## src/rtl/uart_hex_streamer.sv

```systemverilog
// UART transmitter that prints one captured DATA_W-bit word as ASCII hex,
// with optional "0x" prefix, digit-group separators and LF/CRLF terminator.
module uart_hex_streamer #(
  parameter int unsigned   DATA_W    = 512,
  parameter int unsigned   BAUD_DIV  = 104,
  parameter int unsigned   STOP_BITS = 1,
  parameter int unsigned   UPPERCASE = 0,
  parameter int unsigned   PREFIX_0X = 0,
  parameter int unsigned   GROUP     = 0,
  parameter logic [7:0]    SEP_CHAR  = 8'h20,
  parameter int unsigned   TERM      = 1
) (
  input  logic              clk,
  input  logic              rst_n,
  input  logic              in_valid,
  output logic              in_ready,
  input  logic [DATA_W-1:0] in_data,
  output logic              tx,
  output logic              busy,
  output logic              done,
  output logic [15:0]       char_cnt
);

  localparam int unsigned N     = DATA_W / 4;
  localparam int unsigned BW    = $clog2(BAUD_DIV);
  localparam int unsigned DW    = $clog2(N + 1);
  localparam int unsigned GW    = (GROUP > 0) ? $clog2(GROUP + 1) : 1;
  localparam int unsigned GLAST = (GROUP > 0) ? GROUP - 1 : 0;
  localparam logic        STOP_LAST = (STOP_BITS == 2);

  typedef enum logic [1:0] {IDLE, START, DATA, STOP} state_t;
  typedef enum logic [2:0] {PH_PFX0, PH_PFX1, PH_DIG, PH_SEP, PH_CR, PH_LF, PH_END} phase_t;

  localparam phase_t FIRST_PH = (PREFIX_0X != 0) ? PH_PFX0 : PH_DIG;
  localparam phase_t TERM_PH  = (TERM == 2) ? PH_CR : (TERM == 1) ? PH_LF : PH_END;

  state_t            state, state_next;
  logic [BW-1:0]     baud_cnt, baud_next;
  logic [2:0]        bit_idx, bit_next;
  logic              stop_idx, stop_next;
  logic              tx_next;
  logic              load, advance, finish, stop_entry;
  logic              baud_end;

  phase_t            phase, phase_adv;
  logic [DW-1:0]     digit_idx, digit_adv;
  logic [GW-1:0]     grp_cnt, grp_adv;
  logic [DATA_W-1:0] shreg;
  logic [3:0]        nib;
  logic [7:0]        hex_char, cur_char;

  assign in_ready = (state == IDLE);
  assign busy     = (state != IDLE);
  assign baud_end = (baud_cnt == BW'(BAUD_DIV - 1));

  // Character currently on the wire comes only from registered sequencer state.
  always_comb begin
    nib = shreg[DATA_W-1 -: 4];
    if (nib < 4'd10) hex_char = 8'h30 + {4'h0, nib};
    else             hex_char = ((UPPERCASE != 0) ? 8'h37 : 8'h57) + {4'h0, nib};
    case (phase)
      PH_PFX0: cur_char = 8'h30;
      PH_PFX1: cur_char = 8'h78;
      PH_DIG:  cur_char = hex_char;
      PH_SEP:  cur_char = SEP_CHAR;
      PH_CR:   cur_char = 8'h0D;
      PH_LF:   cur_char = 8'h0A;
      default: cur_char = 8'hFF;
    endcase
  end

  always_comb begin
    phase_adv = phase;
    digit_adv = digit_idx;
    grp_adv   = grp_cnt;
    case (phase)
      PH_PFX0: phase_adv = PH_PFX1;
      PH_PFX1: phase_adv = PH_DIG;
      PH_DIG: begin
        digit_adv = digit_idx + DW'(1);
        // Terminator check precedes grouping so no separator trails the last digit.
        if (digit_idx == DW'(N - 1)) begin
          phase_adv = TERM_PH;
        end else if ((GROUP > 0) && (grp_cnt == GW'(GLAST))) begin
          phase_adv = PH_SEP;
          grp_adv   = '0;
        end else begin
          grp_adv = grp_cnt + GW'(1);
        end
      end
      PH_SEP:  phase_adv = PH_DIG;
      PH_CR:   phase_adv = PH_LF;
      PH_LF:   phase_adv = PH_END;
      default: phase_adv = PH_END;
    endcase
  end

  always_comb begin
    state_next = state;
    baud_next  = baud_cnt;
    bit_next   = bit_idx;
    stop_next  = stop_idx;
    load       = 1'b0;
    advance    = 1'b0;
    finish     = 1'b0;
    stop_entry = 1'b0;
    case (state)
      IDLE: begin
        if (in_valid) begin
          state_next = START;
          baud_next  = '0;
          load       = 1'b1;
        end
      end
      START: begin
        if (baud_end) begin
          state_next = DATA;
          baud_next  = '0;
          bit_next   = '0;
        end else begin
          baud_next = baud_cnt + BW'(1);
        end
      end
      DATA: begin
        if (baud_end) begin
          baud_next = '0;
          if (bit_idx == 3'd7) begin
            state_next = STOP;
            stop_next  = 1'b0;
            stop_entry = 1'b1;
          end else begin
            bit_next = bit_idx + 3'd1;
          end
        end else begin
          baud_next = baud_cnt + BW'(1);
        end
      end
      STOP: begin
        if (baud_end) begin
          baud_next = '0;
          if (stop_idx == STOP_LAST) begin
            advance = 1'b1;
            if (phase_adv == PH_END) begin
              state_next = IDLE;
              finish     = 1'b1;
            end else begin
              state_next = START;
            end
          end else begin
            stop_next = 1'b1;
          end
        end else begin
          baud_next = baud_cnt + BW'(1);
        end
      end
      default: state_next = IDLE;
    endcase

    case (state_next)
      START:   tx_next = 1'b0;
      DATA:    tx_next = cur_char[bit_next];
      default: tx_next = 1'b1;
    endcase
  end

  always_ff @(posedge clk) begin
    if (!rst_n) begin
      state     <= IDLE;
      baud_cnt  <= '0;
      bit_idx   <= '0;
      stop_idx  <= 1'b0;
      tx        <= 1'b1;
      done      <= 1'b0;
      char_cnt  <= '0;
      phase     <= PH_END;
      digit_idx <= '0;
      grp_cnt   <= '0;
    end else begin
      state    <= state_next;
      baud_cnt <= baud_next;
      bit_idx  <= bit_next;
      stop_idx <= stop_next;
      tx       <= tx_next;
      done     <= finish;
      if (load)
        char_cnt <= '0;
      else if (stop_entry && (char_cnt != '1))
        char_cnt <= char_cnt + 16'd1;
      if (load) begin
        phase     <= FIRST_PH;
        digit_idx <= '0;
        grp_cnt   <= '0;
      end else if (advance) begin
        phase     <= phase_adv;
        digit_idx <= digit_adv;
        grp_cnt   <= grp_adv;
      end
    end
  end

  always_ff @(posedge clk) begin
    if (load)
      shreg <= in_data;
    else if (advance && (phase == PH_DIG))
      shreg <= shreg << 4;
  end

endmodule
```

## config.mk

```make
export PLATFORM = ihp-sg13g2
export DESIGN_NAME = uart_hex_streamer
export DESIGN_NICKNAME = d
export VERILOG_FILES = /design/src/rtl/uart_hex_streamer.sv
export SDC_FILE = /design/constraint.sdc
export NUM_CORES = 1
export LEC_CHECK = 0
export ABC_CLOCK_PERIOD_IN_PS = 1700
export BUFFER_PORTS_ARGS = -buffer_cell sg13g2_buf_2
export CORE_AREA = 22 22 400 403
export CTS_CLUSTER_SIZE = 8
export DETAILED_ROUTE_END_ITERATION = 8
export DIE_AREA = 0 0 422 425
export HOLD_SLACK_MARGIN = 0.15
export PLACE_DENSITY = 0.65
export SKIP_LAST_GASP = 1
export SYNTH_ARGS = -nofsm -noshare
export SYNTH_HDL_FRONTEND = slang
export SYNTH_SLANG_ARGS = --single-unit
```

## constraint.sdc

```tcl
create_clock -name clk -period 1.7 [get_ports clk]
set_input_delay 0.17 -clock clk [delete_from_list [all_inputs] [get_ports clk]]
set_output_delay 0.17 -clock clk [all_outputs]
set_load 0.02 [all_outputs]
```

# Word level (Yosys, flattened, before mapping)
# Index checks and enable logic that the tools add are counted.
dict set report totals {
  elab_cells 95
  in_bits 515
  regBits 554
}
dict set report classes {
  magnitude_cmp 2
  n_reduce_logical 14
  mux 40
  bitwise_logic 3
  n_addsub 6
  n_eq_ne 19
}
# op count
set op_table {}
lappend op_table {{$mux 512} 2}
lappend op_table {{$pmux 8 s6} 1}
lappend op_table {{$mux 3} 6}
lappend op_table {{$add 16x1->16 const B} 1}
lappend op_table {{$ne 16x16->1 const B} 1}
lappend op_table {{$mux 1} 15}
lappend op_table {{$mux 7} 2}
lappend op_table {{$pmux 7 s2} 1}
lappend op_table {{$eq 3x3->1 const B} 4}
lappend op_table {{$mux 2} 6}
lappend op_table {{$pmux 3 s4} 1}
lappend op_table {{$add 7x4->8 const A} 1}
lappend op_table {{$add 8x1->8 const B} 1}
lappend op_table {{$eq 8x7->1 const B} 1}
lappend op_table {{$mux 8} 1}
lappend op_table {{$ne 2x2->1 const B} 4}
lappend op_table {{$pmux 2 s4} 1}
lappend op_table {{$reduce_bool 2->1} 4}
lappend op_table {{$add 6x4->7 const A} 1}
lappend op_table {{$add 7x1->7 const B} 1}
lappend op_table {{$eq 7x7->1 const B} 1}
lappend op_table {{$eq 2x2->1 const B} 3}
lappend op_table {{$eq 3x2->1 const B} 2}
lappend op_table {{$pmux 3 s2} 1}
lappend op_table {{other kinds (16)} 22}

# Depth between registers and ports, before layout
# Gate-level depths: netlist of run 1.
dict set report logic_depth {
  ltp_word 10
  mapped_depth 13
  depth_no_buf 8
}

# Worst setup path before layout of run 1
# Ideal clock, no wire load.
dict set report synth_timing {
  kind {reg-to-reg}
  start {register baud_cnt[5]}
  end {register phase[1]}
  setup_ns 0.119
  path_slack_ns 0.172
  path_buffers 6
  period_less_slack_ns 1.528
  stages_incl_launch_ff 14
  t_arrival_ns 1.409
  cell_sequence {dfrbpq_1 -> buf_8 -> nand3b_1 -> buf_4 -> nor3_2 -> buf_8 -> and4_1 -> buf_2 -> and3_1 -> buf_2 -> nand3_1 -> or2_1 -> buf_2 -> a21o_1}
}
dict set report synth_between {
  elab_chain_len 3
}
# item line
set synth_lines {}
lappend synth_lines {{from (decl)} 38} ;# logic [BW-1:0] baud_cnt, baud_next;
lappend synth_lines {{from (signal assigned)} 180} ;# baud_cnt <= baud_next;
lappend synth_lines {{$eq 7x7->1} 54} ;# assign baud_end = (baud_cnt == BW'(BAUD_DIV - 1));
lappend synth_lines {{$mux 1} 139} ;# if (baud_end) begin
lappend synth_lines {{$mux 1} 107} ;# case (state)
lappend synth_lines {{to (signal assigned)} 194} ;# phase <= phase_adv;
lappend synth_lines {{to (decl)} 45} ;# phase_t phase, phase_adv;
# No other way between the ends.
# A chain may end at the register's enable or synchronous reset.

# Worst setup path after layout of run 1
dict set report layout_timing {
  start {register state[0]}
  end {register shreg[126]}
}
dict set report layout_between {
  elab_chain_len 4
}
# item line
set layout_lines {}
lappend layout_lines {{from (decl)} 37} ;# state_t state, state_next;
lappend layout_lines {{from (signal assigned)} 179} ;# state <= state_next;
lappend layout_lines {{$eq 2x2->1} 107}
lappend layout_lines {{$mux 1} 107}
lappend layout_lines {{$logic_and 1x1->1} 204} ;# else if (advance && (phase == PH_DIG))
lappend layout_lines {{$reduce_bool 2->1 (no line)} n/a}
lappend layout_lines {{to (signal assigned)} 203} ;# shreg <= in_data;
lappend layout_lines {{to (signal assigned)} 205} ;# shreg <= shreg << 4;
lappend layout_lines {{to (decl)} 48} ;# logic [DATA_W-1:0] shreg;
# Parallel ways exist; a longest one is shown, timed or not.

==> qor.yml, run 1 <==
status: "finished, violations left"
violations: "max-fanout violations"
worst_slack_ns: 0.116
yosysSeqAreaShare_pct: 54.7
dieWidth_um: 422
hold_class: "reg -> reg"
clk_pin_slew_ns: 0.02
drc: 0
metal4WireLength_um: 7470
synthTopCellsByCount: "dfrbpq_1, nand2_1, o21ai_1"
worst_slew_pin_slew_ns: 0.307
power.density_nw_per_um2: 536
cts_buffer_depth: 3
ant_nets: 0
yosys_warnings: 1
synth_top_cell_area_share_pct: 54.7
drt_iter0_drc: 1308
path_class: "reg -> reg"
cp_max_fo: 8
finClkSkew_ns: 0.0172
htreeDepth: 4
avgRoutedWirePerCell_um: 26.6
area.growth.synth_to_final_pct: 46.0
core_area_sq_um: 143000
grt_pass1_wl_um: 197000
dr.pass1.iters: 5
cts_sinks: 553
numCtsBuffers: 87
min_period_over_period_pct: 93.2
routed_wl_um: 132000
overflow: 0
cts_tree: "done"
finalNonFillerCells: 4963
critPathLaunchType: "flip-flop"
synth-main-ff-cell: "dfrbpq_1"
io_pins: 535
synth_seq_cells: 553
synthTopCellsByArea: "dfrbpq_1, o21ai_1, and2_1"
dieArea_sq_um: 179000
grt_pass1_vias: 27600
synth.largest_area_cell: "dfrbpq_1"
irDropWorstVdd_mv: 20.0
grt_max_degree: 17
cp.arrival_ns: 1.78
nFillCells: 7799
hold_viol: 0
drv_fanout: 1
post-route-util_pct: 50.6
layout-drive-gt1-share_pct: 14.7
start_util_pct: 34.7
synthesis.area_sq_um: 49500
endpoint_kind: "flip-flop"
pre_cts_slack_ns: -0.0593
io_buffers: 534
antenna_found_initial: 0
fp-row-count: 100
drv_cap: 0
cp.required_ns: 1.90
placed_cells: 4348
maxSlewViolCount: 0
netlist-cell-type-count: 35
dp_hpwl_um: 93100
setup_viol_count_final: 0
vias: 26800
p_leak_nw: 5010
yosysMostFrequentCell: "dfrbpq_1"
cts_root_buf: "buf_16"
max_slew_margin_pct: 87.8
num_antenna_cells: 0
wl_metal2_um: 68400
taps: 0
place.gp.congestion: 0.583
vias_per_cell: 5.40
clock_latency_ns: 0.34
die_y_um: 425
grt_usage_pct: 9.38
metal3_length_um: 56100
highest_layer: "Metal5"
syn_inst: 3108
finalNetCount: 5468
fmax_mhz: 631
avgSynthCellArea_sq_um: 15.9
finalCriticalPeriod_ns: 1.58
## worst max-delay path: stages, from the launching register on
cell	delay, ns
dfrbpq_1	0.20
or2_1	0.14
inv_2	0.05
and2_2	0.18
buf_4	0.16
buf_1	0.08
buf_1	0.15
buf_1	0.20
and2_1	0.14
a21oi_1	0.04
o21ai_1	0.11
## worst paths after layout
kind	start	end	slack (ns)	depth (start not counted)
worst max register to register	state[0]$_SDFF_PN0_	shreg[126]$_DFFE_PP_	0.12	10
worst max-delay path	state[0]$_SDFF_PN0_	shreg[126]$_DFFE_PP_	0.12	10
worst min register to register	shreg[455]$_DFFE_PP_	shreg[455]$_DFFE_PP_	0.28	2
worst min-delay path	shreg[455]$_DFFE_PP_	shreg[455]$_DFFE_PP_	0.28	2
## routing by layer
layer | GRT usage, % | vias up
Metal1 | - | 14000
Metal5 | 0 | -
Metal4 | 0.989 | 2
Metal2 | 23.0 | 12100
Metal3 | 14.4 | 757
## metrics by stage
step | hold WS, ns | TNS [ns] | cell area (sq um) | total power [mW]
6_report | 0.280 | 0 | 72300 | 38.8
3_3_place_gp | 0.271 | -0.588 | 59400 | 25.5
2_1_floorplan | 0.263 | 0 | 53500 | 24.1
4_1_cts | 0.153 | 0 | 72200 | 38.9
5_1_grt | 0.292 | -0.000200 | 72300 | 40.2
3_5_place_dp | 0.276 | -1.19 | 59400 | 25.7
## what timing repair did
action / CTS / global route
pin swaps: 0 / 2
setup buffers: 0 / 2
endpoints found under the setup margin: 61 / 198
resized for setup: 1 / 4
hold endpoints to repair: 516 / 4
hold buffers: 510 / 4
cloned: 0 / 0
## placed cells by master, fill, tap and decap left out, types with 5 or more instances in the layout
cell and n:
buf_1 345, and3_1 8, buf_4 34, xnor2_1 12, nor2_1 37, a21oi_1 523, nor2b_1 10, dfrbpq_1 552
nand4_1 7, o21ai_1 527, nor3_1 5, buf_16 99, inv_1 14, nand2_1 534, xor2_1 12, tiehi 553
and2_1 522, nand2b_1 10, a22oi_1 8, nand3_1 15, nor4_1 5, buf_2 576, dlygate4sd3_1 514
## state kept, by name, indices dropped and copies added, names as in the netlist
signal and flops:
state 2, digit_idx 8, tx 1, char_cnt 16
phase 3, done 1, shreg 512, bit_idx 3
baud_cnt 7
## where the power goes
| group | internal [mW] | switching, mW | total (mW) |
|---|---|---|---|
| Sequential | 20.9 | 0.841 | 21.7 |
| Clock | 8.36 | 4.09 | 12.5 |
| Combinational | 2.27 | 2.36 | 4.63 |
| Total | 31.5 | 7.30 | 38.8 |
## final cells by class
type / instances / area [sq um] / share of cell area, %
inverters: 14 / 78.0 / 0.108
multi-input cells: 2270 / 19900 / 27.5
clock buffers: 98 / 4450 / 6.15
clock inverters: 1 / 5.44 / 0.00753
tie cells: 553 / 4010 / 5.55
repair buffers: 1474 / 16800 / 23.2
flip-flops and latches: 553 / 27100 / 37.5
## logic make-up after synthesis
family                    after synthesis  share of synthesized area (%)
buffers and inverters                 284                           5.13
muxes                                   2                         0.0732
xor gates and xnor gates               24                          0.703
DFF                                   553                           54.7
AOI/OAI and AO/OA                    1064                           19.6
and+or+nand+nor                      1180                           19.8
other                                   1                         0.0146
Note: power is estimated with default switching activity, not from simulation.
==> run 2: changes to the inputs <==
Settings changed: CELL_PAD_IN_SITES_DETAIL_PLACEMENT from default to 1, CELL_PAD_IN_SITES_GLOBAL_PLACEMENT from default to 2, PLACE_DENSITY 0.65 to 0.88.
==> run 2 against run 1 <==
  * Final cell count up 0.24%
  * Critical path depth unchanged
  * Non-clock buffer count rose by 10
  * Clock power hardly changed
  * Combinational power is 5.8% higher
  * Worst setup slack worse by 0.066 ns
  * Highest routed layer is now Metal4
  * Global-route usage rose by 1.4 points
  * Critical path type unchanged
  * Wire length rose by 16%
  * First-iteration DRC count is 23% higher
  * Total power is 1.1% higher
  * Die area is the same
  * The run still ends with max-fanout violations unresolved
==> qor.yml, run 2 (synthesis results as in run 1) <==
finClkSkew_ns: 0.0430  # was 0.0172 ns
setup_tns_ns: 0  # unchanged
dr.pass1.iters: 5  # unchanged
multi_input_area_sq_um: 19900  # about the same
grt_pass1_wl_um: 223000  # was 197000 um
cts_root_buf: "buf_16"  # unchanged
worst_slew_pin_slew_ns: 0.356  # was 0.307 ns
avgRoutedWirePerCell_um: 30.8  # was 26.6 um
die_y_um: 425  # unchanged
overflow: 0  # unchanged
slowest_stage: "dfrbpq_1"  # unchanged
grt_max_degree: 17  # unchanged
dp_hpwl_um: 101000  # was 93100 um
nFillCells: 9665  # was 7799
cp.required_ns: 1.87  # was 1.90 ns
power_frac_clock_pct: 32.1  # about the same
drc: 0  # unchanged
cp.arrival_ns: 1.82  # was 1.78 ns
max_slew_margin_pct: 85.8  # was 87.8%
critPathMostFrequentCell: "buf_4"  # was buf_1
ant_nets: 0  # unchanged
maxSlewViolCount: 0  # unchanged
io_pins: 535  # unchanged
fp-row-count: 100  # unchanged
hold_viol: 0  # unchanged
drv_cap: 0  # unchanged
drt_iter0_drc: 1603  # was 1308
fmax_mhz: 606  # was 631 MHz
dieArea_sq_um: 179000  # unchanged
layout-drive-gt1-share_pct: 15.3  # was 14.7%
start_util_pct: 34.7  # unchanged
hp-start: "shreg[68]$_DFFE_PP_"  # was shreg[455]$_DFFE_PP_
setup_viol_count_final: 0  # unchanged
htreeDepth: 4  # unchanged
startpoint: "baud_cnt[4]$_SDFFE_PN0P_"  # was state[0]$_SDFF_PN0_
clock_latency_ns: 0.36  # was 0.34 ns
largest_reg_flops: 512  # unchanged
hold_class: "reg -> reg"  # unchanged
finalCriticalPeriod_ns: 1.65  # was 1.58 ns
grt_pass1_vias: 29100  # was 27600
regToRegStartpoint: "baud_cnt[4]$_SDFFE_PN0P_"  # was state[0]$_SDFF_PN0_
drv_fanout: 1  # unchanged
dpl_cell_area_sq_um: 59700  # was 59400 sq um
place.gp.congestion: 0.571  # was 0.583
crit_path_cell_trace: "nand3b_1, buf_2, nor3_2, nand3_1, and2_1, buf_4, buf_4, buf_4, buf_2, o21ai_1"  # was or2_1, inv_2, and2_2, buf_4, buf_1, buf_1, buf_1, and2_1, a21oi_1, o21ai_1
clk_pin_slew_ns: 0.03  # was 0.02 ns
rsz0062_at_grt: "true"
numCtsBuffers: 87  # unchanged
area.growth.synth_to_final_pct: 46.5  # was 46.0%
cts_buffer_depth: 3  # unchanged
core_area_sq_um: 143000  # unchanged
finalNetCount: 5478  # was 5468
seq_area_sq_um: 27100  # unchanged
switching_share_pct: 19.6  # was 18.8%
status: "finished, violations left"  # unchanged
critPathMaxStageDelay_ns: 0.20  # about the same
antenna_found_initial: 2  # was 0
switching_power_mw: 7.68  # was 7.30 mW
p_total_mw: 39.2  # was 38.8 mW
grt_usage_pct: 10.7  # was 9.38%
final_cell_mix: "buf_2, tiehi, dfrbpq_1, nand2_1, o21ai_1"  # unchanged
cts_tree: "done"  # unchanged
io_buffers: 534  # unchanged
largest_register: "shreg"  # unchanged
routed_wl_um: 153000  # was 132000 um
top_regs: "shreg (512), char_cnt (16), digit_idx (8)"  # unchanged
irDropWorstVdd_mv: 10.3  # was 20.0 mV
violations: "max-fanout violations"  # unchanged
vias_per_cell: 5.59  # was 5.40
dieWidth_um: 422  # unchanged
cp_max_fo: 8  # unchanged
final_common_cell: "buf_2"  # unchanged
vias: 27800  # was 26800
cts_sinks: 553  # unchanged
p_leak_nw: 4450  # was 5010 nW
min_period_over_period_pct: 97.1  # was 93.2%
taps: 0  # unchanged
p_comb_share_pct: 12.5  # was 11.9%
final_cell_area_sq_um: 72600  # was 72300 sq um
p_int_mw: 31.5  # about the same
critPathLaunchType: "flip-flop"  # unchanged
endpoint_kind: "flip-flop"  # unchanged
p_seq_share_pct: 55.5  # was 55.9%
power.density_nw_per_um2: 541  # was 536 nW/um^2
hold_ws_ns: 0.280  # about the same
path_class: "reg -> reg"  # unchanged
run 2: cell type report:
class / count / share of cell area, %
Multi-Input combinational cell: 2270 / 27.4
Sequential cell: 553 / 37.3
Timing Repair Buffer: 1484 / 23.5
Clock inverter: 1 / 0.00750
Antenna cell: 2 / 0.0150
Clock buffer: 98 / 6.13
Tie cell: 553 / 5.53
Inverter: 14 / 0.108
run 2: per-layer routing:
layer   vias up  part of all wire (%)  wire length, um  track usage (%)
Metal1    14000                     -                -                -
Metal2    13000                    56            85500             28.4
Metal3      764                    39            59400             14.9
Metal4        0                   5.5             8380             1.10
Metal5        -                     0                0                0
run 2: what timing repair did:
action | 4_1_cts | 5_1_grt
hold endpoints to repair | 517 | 1
resized for setup | 0 | 5
hold buffers | 513 | 1
setup buffers | 0 | 3
endpoints found under the setup margin | 0 | 68
run 2: final timing paths:
kind         depth (start not counted)              endpoint  slack (ns)
max                                 10  shreg[386]$_DFFE_PP_        0.05
min                                  2   shreg[68]$_DFFE_PP_        0.28
max reg2reg                         10  shreg[386]$_DFFE_PP_        0.05
min reg2reg                          2   shreg[68]$_DFFE_PP_        0.28
run 2: worst max-delay path, delay by kind of cell, from the launching register on:
kind	cells	cell delay, ns
buffers and inverters	5	0.60
AO/OA/AOI/OAI	1	0.19
AND/OR/NAND/NOR	4	0.49
flip-flops	1	0.20
run 2: power groups by stage:
stage          clock (mW)  combinational (mW)  sequential (mW)
5_1_grt              13.2                5.45             21.9
3_5_place_dp            0                3.94             21.9
4_1_cts              12.7                4.71             21.7
6_report             12.6                4.90             21.8
2_1_floorplan           0                2.54             21.5
3_3_place_gp            0                3.77             21.8
run 2: stage by stage:
stage / utilization (%) / worst slack, ns / cells
floorplan: - / 0.172 / 3660
global placement: 41.8 / 0.0940 / 4354
detailed placement: 41.8 / 0.0512 / 4357
CTS: 50.8 / 0.0454 / 4969
global route: 50.8 / -0.0586 / 4975
finish: 50.8 / 0.0500 / 4975
==> run 3: changes to the inputs <==
==> constraint.sdc (replaced) <==
create_clock -name clk -period 1.7 [get_ports clk]
set_input_delay 0.255 -clock clk [delete_from_list [all_inputs] [get_ports clk]]
set_output_delay 0.255 -clock clk [all_outputs]
set_load 0.02 [all_outputs]
==> run 3 against run 2 <==
  * The run still ends with max-fanout violations unresolved
  * Sequential share of layout area grew 0.96 points
  * Clock power is essentially flat
  * Clock skew shrank 0.029 ns
  * Total power shrank 0.78%
  * Critical path type unchanged
  * Largest power group unchanged
  * Highest routed layer unchanged
==> qor.yml, run 3 (synthesis results as in run 1) <==
critPathLaunchType: "flip-flop"  # unchanged
final_common_cell: "buf_2"  # unchanged
start_util_pct: 34.7  # unchanged
worst_slew_pin_slew_ns: 0.257  # was 0.356 ns
finClkSkew_ns: 0.0143  # was 0.0430 ns
largest_reg_flops: 512  # unchanged
placed_cells: 4357  # unchanged
max_slew_margin_pct: 89.8  # was 85.8%
switching_share_pct: 19.3  # was 19.6%
top_usage_layer: "Metal2"  # unchanged
htreeDepth: 4  # unchanged
routed_wl_um: 142000  # was 153000 um
area.growth.synth_to_final_pct: 42.8  # was 46.5%
layout-drive-gt1-share_pct: 15.6  # was 15.3%
antenna_found_initial: 1  # was 2
p_seq_share_pct: 55.9  # was 55.5%
dieWidth_um: 422  # unchanged
largest_register: "shreg"  # unchanged
cts_root_buf: "buf_16"  # unchanged
grt_pass1_wl_um: 209000  # was 223000 um
setup_tns_ns: 0  # unchanged
dr.pass1.iters: 5  # unchanged
final_cell_mix: "buf_2, dfrbpq_1, tiehi, nand2_1, o21ai_1"  # was buf_2, tiehi, dfrbpq_1, nand2_1, o21ai_1
taps: 0  # unchanged
drt_iter0_drc: 1286  # was 1603
p_comb_share_pct: 11.9  # was 12.5%
die_y_um: 425  # unchanged
setup_viol_count_final: 0  # unchanged
status: "finished, violations left"  # unchanged
hold_viol: 0  # unchanged
drv_fanout: 1  # unchanged
r2r-end: "shreg[257]$_DFFE_PP_"  # was shreg[386]$_DFFE_PP_
cp.required_ns: 1.91  # was 1.87 ns
p_int_mw: 31.4  # was 31.5 mW
switching_power_mw: 7.52  # was 7.68 mW
clk_pin_slew_ns: 0.02  # was 0.03 ns
dp_hpwl_um: 101000  # about the same
grt_pass1_vias: 28000  # was 29100
regToRegStartpoint: "state[1]$_SDFF_PN0_"  # was baud_cnt[4]$_SDFFE_PN0P_
cp.arrival_ns: 1.81  # was 1.82 ns
maxSlewViolCount: 0  # unchanged
vias_per_cell: 5.43  # was 5.59
endpoint_kind: "flip-flop"  # unchanged
vias: 26400  # was 27800
crit_end: "shreg[257]$_DFFE_PP_"  # was shreg[386]$_DFFE_PP_
grt_max_degree: 17  # unchanged
finalCriticalPeriod_ns: 1.60  # was 1.65 ns
min_period_over_period_pct: 94.4  # was 97.1%
rrSetupSlack_ns: 0.1  # was 0.05 ns
drv_cap: 0  # unchanged
rr_worst_depth: 10  # unchanged
io_pins: 535  # unchanged
top_regs: "shreg (512), char_cnt (16), digit_idx (8)"  # unchanged
place.gp.congestion: 0.571  # about the same
io_buffers: 534  # unchanged
metal3_usage_pct: 14.6  # was 14.9%
grt_use_metal2_pct: 26.2  # was 28.4%
worst_slack_ns: 0.0950  # was 0.0500 ns
grt.metal4_usage_pct: 0.351  # was 1.10%
hold_class: "in -> reg"  # was reg -> reg
overflow: 0  # unchanged
drc: 0  # unchanged
irDropWorstVdd_mv: 16.2  # was 10.3 mV
cp_max_fo: 8  # unchanged
grt_usage_pct: 9.99  # was 10.7%
clock_latency_ns: 0.34  # was 0.36 ns
cts_tree: "done"  # unchanged
pre_cts_slack_ns: 0.0456  # was 0.0512 ns
power.density_nw_per_um2: 550  # was 541 nW/um^2
cts_buffer_depth: 3  # unchanged
finalNetCount: 5366  # was 5478
numCtsBuffers: 87  # unchanged
cts_sinks: 553  # unchanged
fp-row-count: 100  # unchanged
fmax_mhz: 623  # was 606 MHz
dieArea_sq_um: 179000  # unchanged
power_frac_clock_pct: 32.2  # was 32.1%
p_leak_nw: 4540  # was 4450 nW
violations: "max-fanout violations"  # unchanged
ant_nets: 0  # unchanged
avgRoutedWirePerCell_um: 29.1  # was 30.8 um
finalNonFillerCells: 4862  # was 4975
startpoint: "state[1]$_SDFF_PN0_"  # was baud_cnt[4]$_SDFFE_PN0P_
core_area_sq_um: 143000  # unchanged
path_class: "reg -> reg"  # unchanged
run 3: power groups by stage:
stage	sequential (mW)	combinational (mW)	clock, mW
floorplan	21.5	2.54	0
global placement	21.8	3.77	0
detailed placement	21.9	3.94	0
CTS	21.7	4.55	12.6
global route	21.9	5.20	13.2
finish	21.7	4.64	12.5
run 3: worst min path at each step:
| stage | startpoint | end | slack (ns) | cells past startpoint |
|---|---|---|---|---|
| finish | in_data[434] | shreg[434]$_DFFE_PP_ | 0.20 | 4 |
| global route | in_data[362] | shreg[362]$_DFFE_PP_ | 0.15 | 4 |
| CTS | in_data[504] | shreg[504]$_DFFE_PP_ | 0.15 | 4 |
| detailed placement | shreg[233]$_DFFE_PP_ | shreg[233]$_DFFE_PP_ | 0.28 | 2 |
| global placement | shreg[388]$_DFFE_PP_ | shreg[388]$_DFFE_PP_ | 0.27 | 2 |
| floorplan | shreg[100]$_DFFE_PP_ | shreg[100]$_DFFE_PP_ | 0.26 | 2 |
run 3: area by class of cell:
cell class	instances	area, sq um
fillers	9751	72100
flip-flops and latches	553	27100
multi-input cells	2270	19900
repair buffers	1372	15200
clock buffers	98	4450
tie cells	553	4010
inverters	14	78.0
clock inverters	1	5.44
diodes	1	5.44
run 3: routing by layer:
metal   vias up  part of all wire (%)  wire, um
Metal2    12200                    57     81000
Metal4        0                   2.4      3380
Metal3      400                    40     57200
Metal1    13800                     -         -
Metal5        -                     0         0
run 3: per-stage QoR:
step | hold slack (ns) | instance area (sq um) | util [%] | total power [mW]
2_1_floorplan | 0.263 | 53500 | - | 24.1
3_3_place_gp | 0.271 | 59700 | 41.8 | 25.6
3_5_place_dp | 0.276 | 59700 | 41.8 | 25.8
4_1_cts | 0.150 | 70700 | 49.5 | 38.9
5_1_grt | 0.154 | 70700 | 49.5 | 40.3
6_report | 0.203 | 70700 | 49.5 | 38.9
run 3: critical path, cell delays in order (launching register included):
cell	delay, ns
dfrbpq_1	0.19
or2_1	0.12
inv_2	0.05
and2_1	0.16
buf_4	0.17
buf_8	0.11
buf_1	0.17
buf_1	0.21
and2_1	0.15
a21oi_1	0.06
o21ai_1	0.09
run 3: what timing repair did:
item / CTS / global route
endpoints found under the hold margin: 402 / 0
gates resized for setup: 0 / 6
hold buffers: 400 / 0
setup buffers: 0 / 6
setup endpoints to repair: 0 / 179
